**src/rtl/addr_ring_decoder.sv**
```systemverilog
// addr_ring_decoder: 4-bit window address to one-hot ring, with load/rotate run FSM (optional RING_ONEHOT_CHECK_EN)
module addr_ring_decoder #(
  parameter int N  = 15,
  parameter int AW = 4
) (
  input  logic          clk,
  input  logic          rst,
  input  logic          load,
  input  logic [AW-1:0] load_addr,
  input  logic          start,
  input  logic [AW-1:0] len,
  input  logic          stall,
  output logic [N-1:0]  ring_out,
  output logic [AW-1:0] addr_out,
  output logic          busy,
  output logic          done,
  output logic          wrap,
  output logic          load_err,
  output logic          onehot_err
);
  typedef enum logic [1:0] {IDLE, RUN, DONE} state_t;
  localparam logic [AW-1:0] LAST = AW'(N - 1);
  state_t state, state_nx;
  logic [AW-1:0] cnt;
  logic bad_load, load_ok, go, step, ring_bad;
  function automatic logic [N-1:0] decode(input logic [AW-1:0] a);
    return (a == '0) ? N'(1) << (N - 1) : N'(1) << (a - 1'b1);
  endfunction
`ifdef RING_ONEHOT_CHECK_EN
  assign ring_bad = !$onehot(ring_out);
  // Sticky corruption flag, cleared only by reset
  always_ff @(posedge clk or posedge rst)
    if (rst) onehot_err <= 1'b0;
    else if (ring_bad) onehot_err <= 1'b1;
`else
  assign ring_bad   = 1'b0;
  assign onehot_err = 1'b0;
`endif
  assign bad_load = load && load_addr > LAST;
  assign load_ok  = state == IDLE && load && !bad_load;
  assign go       = state == IDLE && start && !bad_load;
  assign step     = state == RUN && !stall;
  // Next-state: an invalid load drops a same-cycle start; a corrupt ring forces IDLE
  always_comb begin
    state_nx = state;
    if (ring_bad) state_nx = IDLE;
    else if (state == IDLE) state_nx = go ? (len == '0 ? DONE : RUN) : IDLE;
    else if (state == RUN) state_nx = (step && cnt == AW'(1)) ? DONE : RUN;
    else state_nx = IDLE;
  end
  // Ring, address, step count and registered status pulses
  always_ff @(posedge clk or posedge rst)
    if (rst) begin
      state    <= IDLE;
      ring_out <= N'(1) << (N - 1);
      addr_out <= '0;
      cnt      <= '0;
      busy     <= 1'b0;
      done     <= 1'b0;
      wrap     <= 1'b0;
      load_err <= 1'b0;
    end else begin
      state    <= state_nx;
      busy     <= state_nx == RUN;
      done     <= state_nx == DONE && !ring_bad;
      wrap     <= step && !ring_bad && addr_out == LAST;
      load_err <= state == IDLE && bad_load && !ring_bad;
      if (ring_bad) begin
        ring_out <= decode('0);
        addr_out <= '0;
        cnt      <= '0;
      end else if (load_ok || step) begin
        ring_out <= load_ok ? decode(load_addr) : {ring_out[N-2:0], ring_out[N-1]};
        addr_out <= load_ok ? load_addr : (addr_out == LAST ? '0 : addr_out + 1'b1);
      end
      if (!ring_bad && go) cnt <= len;
      else if (!ring_bad && step) cnt <= cnt - 1'b1;
    end
endmodule

```
**config.mk**
```make
export PLATFORM = ihp-sg13g2
export DESIGN_NAME = addr_ring_decoder
export DESIGN_NICKNAME = d
export VERILOG_FILES = /design/src/rtl/addr_ring_decoder.sv
export SDC_FILE = /design/constraint.sdc
export NUM_CORES = 1
export LEC_CHECK = 0
export BUFFER_PORTS_ARGS = -buffer_cell sg13g2_buf_2
export CAP_MARGIN = 20
export CORE_MARGIN = 17
export CORE_UTILIZATION = 54
export CTS_CLUSTER_SIZE = 8
export DETAILED_ROUTE_END_ITERATION = 8
export PLACE_DENSITY = 0.81
export SETUP_SLACK_MARGIN = 0.3
export SLEW_MARGIN = 20
export SYNTH_ARGS = -nofsm -noshare
export SYNTH_HDL_FRONTEND = slang
export SYNTH_SLANG_ARGS = --single-unit
```
**constraint.sdc**
```tcl
create_clock -name clk -period 1.4 [get_ports clk]
set_clock_uncertainty 0.1 [all_clocks]
set_input_delay 0 -clock clk [delete_from_list [all_inputs] [get_ports clk]]
set_output_delay 0 -clock clk [all_outputs]
set_load 0.005 [all_outputs]
```
==> results.py, run 1 <==
metrics = {
    "place": {
        "globalplace.congestion": 0.472,
        "placed_cells": 213,
        "pre_cts_slack_ns": 0.110,
        "io_buffers": 35,
        "place.detailed.hpwl_um": 4490,
    },
    "floorplanning": {
        "die_w_um": 105,
        "tap_count": 0,
        "die-height_um": 105,
        "rows": 18,
        "initial_core_util": 0.567,
        "design.core.area_mm2": 0.00480,
        "die_area_mm2": 0.0110,
        "io_pins": 37,
    },
    "synthesis": {
        "post_synth.cell_area_avg_um2": 16.1,
        "synth-warning-count": 1,
        "postSynthCellCount": 169,
        "synth_area_mm2": 0.00272,
        "synth.net_count": 182,
        "synthDominantAreaCellType": "sg13g2_dfrbpq_1",
        "ys_seq_area_frac": 0.486,
        "synth_top_area_frac": 0.486,
        "synth_area_leaders": "sg13g2_dfrbpq_1 (49%), sg13g2_o21ai_1 (7.7%), sg13g2_a21oi_1 (6.3%)",
        "synth.distinct_cells": 33,
        "ys_seq_elements": 27,
    },
    "timing": {
        "drv_fanout": 0,
        "fmaxAchievable_ghz": 0.910,
        "report.final.setup_viol": 0,
        "totalNegativeSetupSlack_ns": 0,
        "timing.final.hold_violations": 0,
        "final.period_utilization": 0.785,
        "tightest_slew_ns": 0.226,
        "drv_slew": 0,
        "timing.max_slew.rel_slack": 0.910,
        "grt_setup_unrepaired": "true",
        "final_worst_setup_slack_ns": 0.301,
        "final.min_clock_period_ns": 1.10,
    },
    "clock_tree": {
        "numCtsBuffers": 5,
        "insertion_delay_ns": 0.20,
        "cts-root-buf": "sg13g2_buf_4",
        "path_clk_slew_ns": 0.05,
        "max-clock-path-buffers": 2,
        "cts_htree_levels": 2,
        "tritoncts_clock_tree": "done",
        "numClockSinks": 27,
    },
    "worst_hold_path": {
        "worst_hold_path.endpoint": "ring_out[6]",
        "min-delay-start": "load_addr[1]",
        "hold_class": "in2reg",
        "worstHoldPathCells": 4,
    },
    "layout": {
        "drive_above_1_share": 0.283,
        "final_cell_mix": "sg13g2_buf_2 (40), sg13g2_dfrbpq_1 (24), sg13g2_o21ai_1 (23), sg13g2_a21oi_1 (19), sg13g2_dlygate4sd3_1 (17)",
        "nNetsFinal": 258,
        "layout_stage_area_growth_over_the_synthesis_result_pct": 29.2,
        "non_filler_cells_final": 244,
        "final_core_util": 0.732,
        "antenna_cells": 0,
        "final_common_cell": "sg13g2_buf_2",
    },
    "critical_path": {
        "worst-endpoint-arrival_ns": 1.09,
        "critical_path.reg2reg.startpoint": "state[0]",
        "critPathRequiredTime_ns": 1.39,
        "worstReg2RegEnd": "state[0]",
        "crit_path_max_fanout": 4,
        "worst-setup-path-type": "reg2reg",
        "timing.critical_path.from_type": "flip-flop",
        "reg2reg_setup_slack_ns": 0.30,
        "endpoint_kind": "flip-flop",
        "r2r_worst_path_depth": 6,
    },
    "detailed_routing": {
        "wirelength_um": 6550,
        "num_vias": 1616,
        "post_drt_wl_per_cell_um": 26.8,
        "detail_route.vias_per_cell": 6.62,
        "drt_first_pass_iters": 4,
        "drc": 0,
        "postRouteAntennaNets": 0,
        "drt_iter0_drcs": 270,
    },
    "power": {
        "power.share.sequential": 0.557,
        "design_power_total_mw": 3.08,
        "cellPowerDensity_mw_per_mm2": 877,
        "netSwitchingPower_mw": 0.912,
        "p_clk_frac": 0.098,
        "pwr-share-comb": 0.345,
        "worst_ir_drop_vdd_v": 0.00398,
        "switching_share": 0.296,
        "p_int_mw": 2.17,
        "p_leak_nw": 105,
    },
    "run": {
        "maxCapViolations": 0,
    },
    "global_routing": {
        "grt_max_degree": 9,
        "groute.usage.overall": 0.0847,
        "wire_length_of_the_first_global_routing_pass_um": 10000,
        "grt_pass1_vias": 1547,
        "globalRouteOverflowTotal": 0,
        "antenna_violations_before_repair": 0,
    },
    "run_status": {
        "status": "completed",
    },
}
[cell type report]
| class | instances | area [µm²] |
|---|---|---|
| multi-input cells | 125 | 1240 |
| clock inverters | 1 | 5.44 |
| clock buffers | 5 | 72.6 |
| flip-flops and latches | 27 | 1330 |
| tie cells | 1 | 7.26 |
| repair buffers | 77 | 822 |
| inverters | 8 | 43.5 |
| fillers | 226 | 1280 |
[metal layers]
layer / up-vias / wire length (µm) / GRT usage
Metal2: 740 / 3310 / 0.226
Metal4: 0 / 695 / 0.00846
Metal3: 113 / 2540 / 0.119
Metal1: 763 / - / -
Metal5: - / 0 / 0
[timing repair]
item / 4_1_cts / 5_1_grt
hold endpoints to repair: 23 / 1
pin swaps: 3 / 2
setup buffers: 6 / 2
hold buffers: 16 / 1
gates resized for setup: 6 / 15
setup endpoints to repair: 21 / 21
[registers in the layout, summed over array words and instances, names as in the netlist]
register and count:
addr_out 4, cnt 4, done 1, load_err 1, ring_out 15, state 1
wrap 1
[critical path, stage by stage, from the launching register on]
cell	delay (ns)
sg13g2_dfrbpq_2	0.22
sg13g2_nor2b_2	0.13
sg13g2_nand2b_2	0.09
sg13g2_buf_2	0.11
sg13g2_or4_1	0.19
sg13g2_a22oi_1	0.11
sg13g2_inv_1	0.05
[cell usage after synthesis]
| cell | count |
|---|---|
| sg13g2_buf_4 | 3 |
| sg13g2_nor3_1 | 4 |
| sg13g2_nor2b_2 | 1 |
| sg13g2_a21oi_1 | 19 |
| sg13g2_nand2b_1 | 3 |
| sg13g2_nand4_1 | 6 |
| sg13g2_buf_8 | 1 |
| sg13g2_nor4_1 | 1 |
| sg13g2_nand2b_2 | 2 |
| sg13g2_nor4_2 | 1 |
| sg13g2_buf_2 | 2 |
| sg13g2_or4_1 | 2 |
| sg13g2_nand2_2 | 1 |
| sg13g2_nor2_2 | 3 |
| sg13g2_buf_1 | 1 |
| sg13g2_and2_1 | 7 |
| sg13g2_nor2_1 | 16 |
| sg13g2_inv_1 | 8 |
| sg13g2_nand3_1 | 6 |
| sg13g2_mux2_1 | 2 |
| sg13g2_o21ai_1 | 23 |
| sg13g2_a221oi_1 | 1 |
| sg13g2_nor3_2 | 1 |
| sg13g2_dfrbpq_1 | 27 |
| sg13g2_a22oi_1 | 3 |
| sg13g2_and3_1 | 2 |
| sg13g2_xnor2_1 | 3 |
| sg13g2_and4_1 | 1 |
| sg13g2_a21oi_2 | 1 |
| sg13g2_buf_16 | 1 |
| sg13g2_nand2_1 | 13 |
| sg13g2_tielo | 1 |
| sg13g2_nor2b_1 | 3 |
[power by group through the flow]
stage	clock network (mW)	logic [mW]	registers, mW
floorplan	0	0.561	1.69
global placement	0	0.892	1.70
detailed placement	0	0.928	1.72
CTS	0.309	1.01	1.71
global route	0.340	1.18	1.74
finish	0.303	1.06	1.72
[logic make-up (layout without fill, tap and decap cells)]
| kind of cell | after synthesis | count (layout) | synth area share |
|---|---|---|---|
| buffers and inverters | 16 | 91 | 0.0667 |
| and+or+nand+nor | 73 | 73 | 0.253 |
| AOI/OAI and AO/OA | 47 | 47 | 0.163 |
| muxes | 2 | 2 | 0.0133 |
| other | 1 | 1 | 0.00267 |
| xor gates and xnor gates | 3 | 3 | 0.0160 |
| DFF | 27 | 27 | 0.486 |
[stage by stage]
step | instance area, µm² | hold WS [ns]
2_1_floorplan | 2720 | -0.00443
3_5_place_dp | 3020 | 0.0817
3_3_place_gp | 3020 | 0.0673
4_1_cts | 3440 | 0.000437
6_report | 3520 | 0.0118
5_1_grt | 3520 | 0.0266
[worst max path at each step]
stage / endpoint / from / slack, ns / cells after the start
finish: state[0] / state[0] / 0.30 / 6
CTS: state[0] / state[0] / 0.31 / 6
floorplan: ring_out[10] / state[0] / 0.41 / 6
global route: cnt[3] / state[0] / 0.25 / 6
global placement: cnt[2] / state[0] / 0.23 / 6
detailed placement: cnt[2] / state[0] / 0.11 / 6
Note: power is estimated with default switching activity, not from simulation.
==> run 2, diff against run 1 <==
--- a/config.mk
+++ b/config.mk
@@ -5,13 +5,14 @@
 export SDC_FILE = /design/constraint.sdc
 export NUM_CORES = 1
 export LEC_CHECK = 0
+export ABC_AREA = 1
 export BUFFER_PORTS_ARGS = -buffer_cell sg13g2_buf_2
 export CAP_MARGIN = 20
 export CORE_MARGIN = 17
-export CORE_UTILIZATION = 54
+export CORE_UTILIZATION = 49
 export CTS_CLUSTER_SIZE = 8
 export DETAILED_ROUTE_END_ITERATION = 8
-export PLACE_DENSITY = 0.81
+export PLACE_DENSITY = 0.77
 export SETUP_SLACK_MARGIN = 0.3
 export SLEW_MARGIN = 20
 export SYNTH_ARGS = -nofsm -noshare
==> constraint.sdc (replaced) <==
create_clock -name clk -period 1 [get_ports clk]
set_clock_uncertainty 0.1 [all_clocks]
set_input_delay 0 -clock clk [delete_from_list [all_inputs] [get_ports clk]]
set_output_delay 0 -clock clk [all_outputs]
set_load 0.005 [all_outputs]
==> run 2 against run 1 <==
- the run now ends with negative hold slack, negative setup slack unresolved
- clock-buffer cell count grew 2
- die area grew 6.6%
- critical path depth grew 3
- sequential share of layout area shrank 1.1 points
- synthesized cell count grew 12%
- first-iteration DRC count shrank 73%
- register-to-register slack lost 0.41 ns
- setup slack lost 0.41 ns
- wire length shrank 12%
- critical endpoint is now ring_out[12]
- largest power group unchanged
==> results.py, run 2 <==
metrics = {
    "power": {
        "p_leak_nw": 126,
        "power.share.sequential": 0.532,
        "p_clk_frac": 0.097,
        "design_power_total_mw": 4.48,
        "pwr-share-comb": 0.372,
        "switching_share": 0.294,
        "p_int_mw": 3.16,
        "cellPowerDensity_mw_per_mm2": 1240,
        "netSwitchingPower_mw": 1.32,
        "worst_ir_drop_vdd_v": 0.0108,
    },
    "detailed_routing": {
        "postRouteAntennaNets": 0,
        "drt_iter0_drcs": 74,
        "detail_route.vias_per_cell": 5.51,
        "wirelength_um": 5730,
        "num_vias": 1537,
        "post_drt_wl_per_cell_um": 20.6,
        "drc": 0,
        "drt_first_pass_iters": 4,
    },
    "place": {
        "io_buffers": 35,
        "placed_cells": 249,
        "globalplace.congestion": 0.515,
        "place.detailed.hpwl_um": 4270,
    },
    "worst_hold_path": {
        "hold_class": "in2reg",
        "worst_hold_path.endpoint": "ring_out[3]",
        "worstHoldPathCells": 3,
        "min-delay-start": "load_addr[2]",
    },
    "floorplanning": {
        "initial_core_util": 0.511,
        "design.core.area_mm2": 0.00531,
        "rows": 19,
        "io_pins": 37,
        "die_area_mm2": 0.0117,
        "die_w_um": 108,
        "tap_count": 0,
        "die-height_um": 108,
    },
    "critical_path": {
        "worstReg2RegEnd": "ring_out[12]",
        "critPathRequiredTime_ns": 0.97,
        "cp_common_cell": "sg13g2_nand2_2",
        "worst-setup-path-type": "reg2reg",
        "endpoint_kind": "flip-flop",
        "crit_path_max_fanout": 4,
        "crit_family": "simple AND/OR/NAND/NOR gates",
        "crit_path_cell_trace": "nor2_2, nand2_2, nor2_2, buf_2, nand2_2, buf_1, inv_2, nand2_2, a22oi_1",
        "critical_path.reg2reg.startpoint": "state[0]",
        "critical-path-max-stage-delay_ns": 0.20,
        "critical_path.n_buffers_inverters": 3,
        "reg2reg_setup_slack_ns": -0.11,
        "r2r_worst_path_depth": 9,
        "worst-endpoint-arrival_ns": 1.07,
        "slowest_stage": "sg13g2_dfrbpq_2",
        "timing.critical_path.from_type": "flip-flop",
    },
    "clock_tree": {
        "cts-root-buf": "sg13g2_buf_4",
        "numClockSinks": 27,
        "path_clk_slew_ns": 0.05,
        "insertion_delay_ns": 0.19,
        "max-clock-path-buffers": 2,
        "numCtsBuffers": 5,
        "tritoncts_clock_tree": "done",
        "cts_htree_levels": 2,
    },
    "synthesis": {
        "postSynthCellCount": 189,
        "synthDominantAreaCellType": "sg13g2_dfrbpq_1",
        "synth_area_mm2": 0.00271,
        "post_synth_and_or_nand_nor_area_fraction": 0.279,
        "ys_seq_area_frac": 0.488,
        "synth.net_count": 202,
        "xor_xnor_portion_of_the_synthesized_cell_area": 0.0107,
        "synth_top_area_frac": 0.488,
        "post_synth_most_frequent_cells": "sg13g2_nand2_1 (37), sg13g2_dfrbpq_1 (27), sg13g2_inv_1 (26)",
        "synth.distinct_cells": 24,
        "synth-warning-count": 1,
        "synth_area_leaders": "sg13g2_dfrbpq_1 (49%), sg13g2_nand2_1 (9.9%), sg13g2_o21ai_1 (5.4%)",
        "ys_seq_elements": 27,
        "compound_cell_area_share_of_the_yosys_netlist": 0.131,
        "muxShareOfSynthArea": 0,
        "dominantRegCellSynth": "sg13g2_dfrbpq_1",
        "post_synth.cell_area_avg_um2": 14.3,
        "yosys.cell_count.top_type": "sg13g2_nand2_1",
        "dominant_combinational_cell_family_by_area_after_synthesis": "simple AND/OR/NAND/NOR gates",
    },
    "layout": {
        "drive_above_1_share": 0.341,
        "max_flop_register": "ring_out",
        "nNetsFinal": 291,
        "reg.largest.list": "ring_out x15, addr_out x4, cnt x4",
        "final_common_cell": "sg13g2_buf_2",
        "seqCellArea_mm2": 0.00133,
        "area_taken_by_multi_input_logic_gates_mm2": 0.00120,
        "non_filler_cells_final": 279,
        "layout_stage_area_growth_over_the_synthesis_result_pct": 33.5,
        "final_cell_mix": "sg13g2_buf_2 (48), sg13g2_nand2_1 (33), sg13g2_buf_1 (32), sg13g2_dfrbpq_1 (25), sg13g2_inv_1 (21)",
        "nFillCells": 287,
        "antenna_cells": 0,
        "largest_reg_flops": 15,
    },
    "run_status": {
        "status": "finished, violations left",
        "violated_checks": "negative hold slack, negative setup slack",
    },
    "timing": {
        "grt_setup_unrepaired": "true",
        "report.final.setup_viol": 19,
        "timing.hold.ws_ns": -0.0627,
        "fmaxAchievable_ghz": 0.903,
        "drv_slew": 0,
        "final.min_clock_period_ns": 1.11,
        "tightest_slew_ns": 0.220,
        "timing.max_slew.rel_slack": 0.912,
        "drv_fanout": 0,
        "final.period_utilization": 1.11,
        "timing.final.hold_violations": 6,
        "final_worst_setup_slack_ns": -0.107,
    },
    "run": {
        "maxCapViolations": 0,
    },
    "global_routing": {
        "groute.usage.overall": 0.0684,
        "antenna_violations_before_repair": 0,
        "globalRouteOverflowTotal": 0,
        "wire_length_of_the_first_global_routing_pass_um": 9170,
        "grt_max_degree": 9,
        "grt_pass1_vias": 1480,
    },
}
## run 2: worst max path at each step
| stage | cells after the start | start | endpoint | slack (ns) |
|---|---|---|---|---|
| 6_report | 9 | state[0] | ring_out[12] | -0.11 |
| 5_1_grt | 7 | done | ring_out[5] | -0.16 |
| 4_1_cts | 8 | done | ring_out[6] | -0.04 |
| 3_5_place_dp | 8 | done | ring_out[0] | -0.04 |
| 3_3_place_gp | 8 | done | cnt[3] | -0.02 |
| 2_1_floorplan | 8 | done | state[0] | 0.04 |
## run 2: cell families after synthesis
| group | after synthesis |
|---|---|
| and+or+nand+nor | 88 |
| AOI/OAI and AO/OA | 37 |
| buffers and inverters | 34 |
| DFF | 27 |
| xor gates and xnor gates | 2 |
| other | 1 |
## run 2: per-layer routing
| layer | track usage | vias up | wire length (µm) |
|---|---|---|---|
| Metal4 | 0 | 0 | 243 |
| Metal3 | 0.103 | 49 | 2400 |
| Metal2 | 0.181 | 668 | 3090 |
| Metal5 | 0 | - | 0 |
| Metal1 | - | 820 | - |
## run 2: what timing repair did
action,CTS,global route
hold buffers,5,1
gates resized for setup,13,12
endpoints found under the hold margin,18,5
pin swaps,5,11
cloned,0,0
setup buffers,7,9
endpoints found under the setup margin,27,28
## run 2: area by class of cell
| type | instances | area share |
|---|---|---|
| Clock buffer | 7 | 0.0241 |
| Clock inverter | 1 | 0.00150 |
| Inverter | 29 | 0.0491 |
| Multi-Input combinational cell | 127 | 0.332 |
| Sequential cell | 27 | 0.366 |
| Tie cell | 1 | 0.00201 |
| Timing Repair Buffer | 87 | 0.225 |
## run 2: power groups by stage
stage / combinational [mW] / clock [mW] / sequential, mW
4_1_cts: 1.55 / 0.446 / 2.38
5_1_grt: 1.86 / 0.491 / 2.42
6_report: 1.66 / 0.433 / 2.38
3_5_place_dp: 1.44 / 0 / 2.40
3_3_place_gp: 1.42 / 0 / 2.38
2_1_floorplan: 0.867 / 0 / 2.36
## run 2: per-stage QoR
step / hold slack (ns) / TNS (ns) / setup slack [ns] / area [µm²] / utilization
floorplan: -0.00685 / 0 / 0.0390 / 2730 / -
global placement: 0.0844 / -0.0301 / -0.0170 / 3210 / 0.605
detailed placement: 0.0972 / -0.231 / -0.0382 / 3210 / 0.605
CTS: -0.0742 / -0.218 / -0.0406 / 3480 / 0.655
global route: -0.0791 / -2.67 / -0.162 / 3620 / 0.682
finish: -0.0627 / -0.903 / -0.107 / 3620 / 0.682
## run 2: tightest hold or removal path, delay by kind of cell
| kind | cells | cell delay (ns) |
|---|---|---|
| buffers and inverters | 1 | 0.09 |
| AND/OR/NAND/NOR | 1 | 0.06 |
| AO/OA/AOI/OAI | 1 | 0.05 |
==> run 3, diff against run 2 <==
--- a/config.mk
+++ b/config.mk
@@ -9,10 +9,11 @@
 export BUFFER_PORTS_ARGS = -buffer_cell sg13g2_buf_2
 export CAP_MARGIN = 20
 export CORE_MARGIN = 17
-export CORE_UTILIZATION = 49
+export CORE_UTILIZATION = 50
+export CTS_BUF_LIST = sg13g2_buf_8
 export CTS_CLUSTER_SIZE = 8
 export DETAILED_ROUTE_END_ITERATION = 8
-export PLACE_DENSITY = 0.77
+export PLACE_DENSITY = 0.79
 export SETUP_SLACK_MARGIN = 0.3
 export SLEW_MARGIN = 20
 export SYNTH_ARGS = -nofsm -noshare
==> constraint.sdc (replaced) <==
create_clock -name clk -period 1 [get_ports clk]
set_clock_uncertainty 0.1 [all_clocks]
set_input_delay 0 -clock clk [delete_from_list [all_inputs] [get_ports clk]]
set_output_delay 0 -clock clk [all_outputs]
set_load 0.05 [all_outputs]
==> run 3 against run 2 <==
- the flow finishes with violations (negative setup slack)
- via count up 4.4%
- combinational power up 51%
- power up 24%
- wire length up 5.0%
- clock power up 48%
- fmax up 0.29%
- non-clock buffer count down 3
- critical path type unchanged
- critical endpoint is now addr_out[0]
- largest cell class unchanged
- largest power group is now combinational cells
==> results.py, run 3 (same netlist as run 2, synthesis figures left out) <==
metrics = {
    "floorplanning": {
        "design.core.area_mm2": 0.00496,
        "initial_core_util": 0.546,
        "die-height_um": 108,
        "die_area_mm2": 0.0116,
        "tap_count": 0,
        "io_pins": 37,
        "rows": 18,
        "die_w_um": 108,
    },
    "critical_path": {
        "critPathRequiredTime_ns": 0.92,
        "slowest_stage": "sg13g2_dfrbpq_2",
        "critical-path-max-stage-delay_ns": 0.19,
        "crit_path_max_fanout": 7,
        "critical_path.n_buffers_inverters": 1,
        "crit_cells": 7,
        "endpoint_kind": "flip-flop",
        "worstReg2RegEnd": "addr_out[0]",
        "worst-setup-path-type": "reg2reg",
        "reg2reg_setup_slack_ns": -0.10,
        "timing.critical_path.from_type": "flip-flop",
        "cp_common_cell": "sg13g2_nor2_2",
        "crit_family": "simple AND/OR/NAND/NOR gates",
        "r2r_worst_path_depth": 7,
        "crit_path_cell_trace": "nor2_2, nand2_2, nor2_2, nor2_2, buf_1, a22oi_1, nand2_1",
        "critical_path.reg2reg.startpoint": "done",
        "worst-endpoint-arrival_ns": 1.03,
    },
    "layout": {
        "seqCellArea_mm2": 0.00133,
        "antenna_cells": 0,
        "reg.largest.list": "ring_out x15, addr_out x4, cnt x4",
        "max_flop_register": "ring_out",
        "nNetsFinal": 288,
        "area_taken_by_multi_input_logic_gates_mm2": 0.00122,
        "non_filler_cells_final": 276,
        "final_common_cell": "sg13g2_buf_2",
        "final_cell_mix": "sg13g2_buf_2 (41), sg13g2_nand2_1 (32), sg13g2_buf_1 (32), sg13g2_inv_1 (25), sg13g2_dfrbpq_1 (24)",
        "finalInstanceArea_mm2": 0.00371,
        "largest_reg_flops": 15,
        "final_core_util": 0.746,
        "layout_stage_area_growth_over_the_synthesis_result_pct": 36.7,
        "nFillCells": 240,
        "drive_above_1_share": 0.341,
    },
    "clock_tree": {
        "numCtsBuffers": 5,
        "max-clock-path-buffers": 2,
        "tritoncts_clock_tree": "done",
        "path_clk_slew_ns": 0.03,
        "cts_htree_levels": 2,
        "cts-root-buf": "sg13g2_buf_8",
        "insertion_delay_ns": 0.15,
        "numClockSinks": 27,
    },
    "power": {
        "worst_ir_drop_vdd_v": 0.0140,
        "cellPowerDensity_mw_per_mm2": 1500,
        "p_leak_nw": 105,
    },
    "place": {
        "place.detailed.hpwl_um": 4250,
        "placement.cell_area_mm2": 0.00324,
        "placed_cells": 249,
        "io_buffers": 35,
        "globalplace.congestion": 0.492,
    },
    "global_routing": {
        "grt_use_metal2": 0.196,
        "globalRouteOverflowTotal": 0,
        "grt_pass1_vias": 1506,
        "antenna_violations_before_repair": 0,
        "grt_max_degree": 9,
        "wire_length_of_the_first_global_routing_pass_um": 9140,
        "use_metal4": 0,
        "grt-busiest-layer": "Metal2",
        "groute.usage.overall": 0.0716,
        "grt_use_metal3": 0.102,
    },
    "timing": {
        "final_worst_setup_slack_ns": -0.104,
        "timing.max_slew.rel_slack": 0.903,
        "tightest_slew_ns": 0.243,
        "report.final.setup_viol": 23,
        "drv_fanout": 0,
        "final.min_clock_period_ns": 1.10,
        "timing.final.hold_violations": 0,
        "drv_slew": 0,
        "final.period_utilization": 1.10,
        "fmaxAchievable_ghz": 0.906,
        "totalNegativeSetupSlack_ns": -1.21,
        "grt_setup_unrepaired": "true",
    },
    "detailed_routing": {
        "drt_first_pass_iters": 4,
        "num_vias": 1604,
        "drc": 0,
        "route.metal4.wl_um": 190,
        "wl_metal2_um": 3430,
        "post_drt_wl_per_cell_um": 21.8,
        "drt_iter0_drcs": 142,
        "detail_route.vias_per_cell": 5.81,
        "wirelength_um": 6020,
        "postRouteAntennaNets": 0,
        "metal3RoutedLength_um": 2400,
    },
    "run": {
        "maxCapViolations": 0,
    },
    "run_status": {
        "status": "finished, violations left",
        "violated_checks": "negative setup slack",
    },
    "worst_hold_path": {
        "worstHoldPathCells": 4,
        "min-delay-start": "load_addr[2]",
        "worst_hold_path.endpoint": "load_err",
        "hold_class": "in2reg",
    },
}
-- run 3: worst max path at each step --
stage / slack (ns) / from / end
global route: -0.17 / done / addr_out[0]
finish: -0.10 / done / addr_out[0]
detailed placement: -0.05 / done / ring_out[12]
floorplan: -0.04 / done / ring_out[2]
global placement: -0.001 / done / ring_out[11]
CTS: -0.03 / done / ring_out[12]
-- run 3: timing repair --
item / in CTS / in global routing
setup buffers: 11 / 4
pin swaps: 13 / 5
gates resized for setup: 17 / 10
cloned: 0 / 0
hold buffers: 4 / 0
endpoints found under the setup margin: 26 / 27
endpoints found under the hold margin: 5 / 0
-- run 3: layer usage --
| metal | vias to the layer above | share of wire |
|---|---|---|
| Metal1 | 819 | - |
| Metal2 | 741 | 0.57 |
| Metal4 | 0 | 0.032 |
| Metal3 | 44 | 0.40 |
| Metal5 | - | 0 |
-- run 3: worst reg2reg max path: stages (launching register included) --
cell,delay (ns)
sg13g2_dfrbpq_2,0.19
sg13g2_nor2_2,0.07
sg13g2_nand2_2,0.07
sg13g2_nor2_2,0.13
sg13g2_nor2_2,0.15
sg13g2_buf_1,0.11
sg13g2_a22oi_1,0.09
sg13g2_nand2_1,0.07
-- run 3: per-stage QoR --
step	hold WS, ns	total power [mW]	worst slack, ns
2_1_floorplan	-0.00264	3.88	-0.0397
3_3_place_gp	0.0868	4.51	-0.00131
3_5_place_dp	0.0957	4.56	-0.0463
4_1_cts	0.0128	5.38	-0.0346
5_1_grt	0.0243	5.83	-0.169
6_report	0.0216	5.55	-0.104
-- run 3: final cells by class --
cell class	count	area share
Sequential cell	27	0.358
Multi-Input combinational cell	127	0.328
Timing Repair Buffer	84	0.226
Inverter	29	0.0490
Clock buffer	5	0.0318
Clock inverter	3	0.00441
Tie cell	1	0.00196
-- run 3: power by group --
| part | switching (mW) | total, mW | internal (mW) |
|---|---|---|---|
| clock | 0.263 | 0.641 | 0.379 |
| combinational | 1.58 | 2.51 | 0.929 |
| sequential | 0.247 | 2.40 | 2.15 |
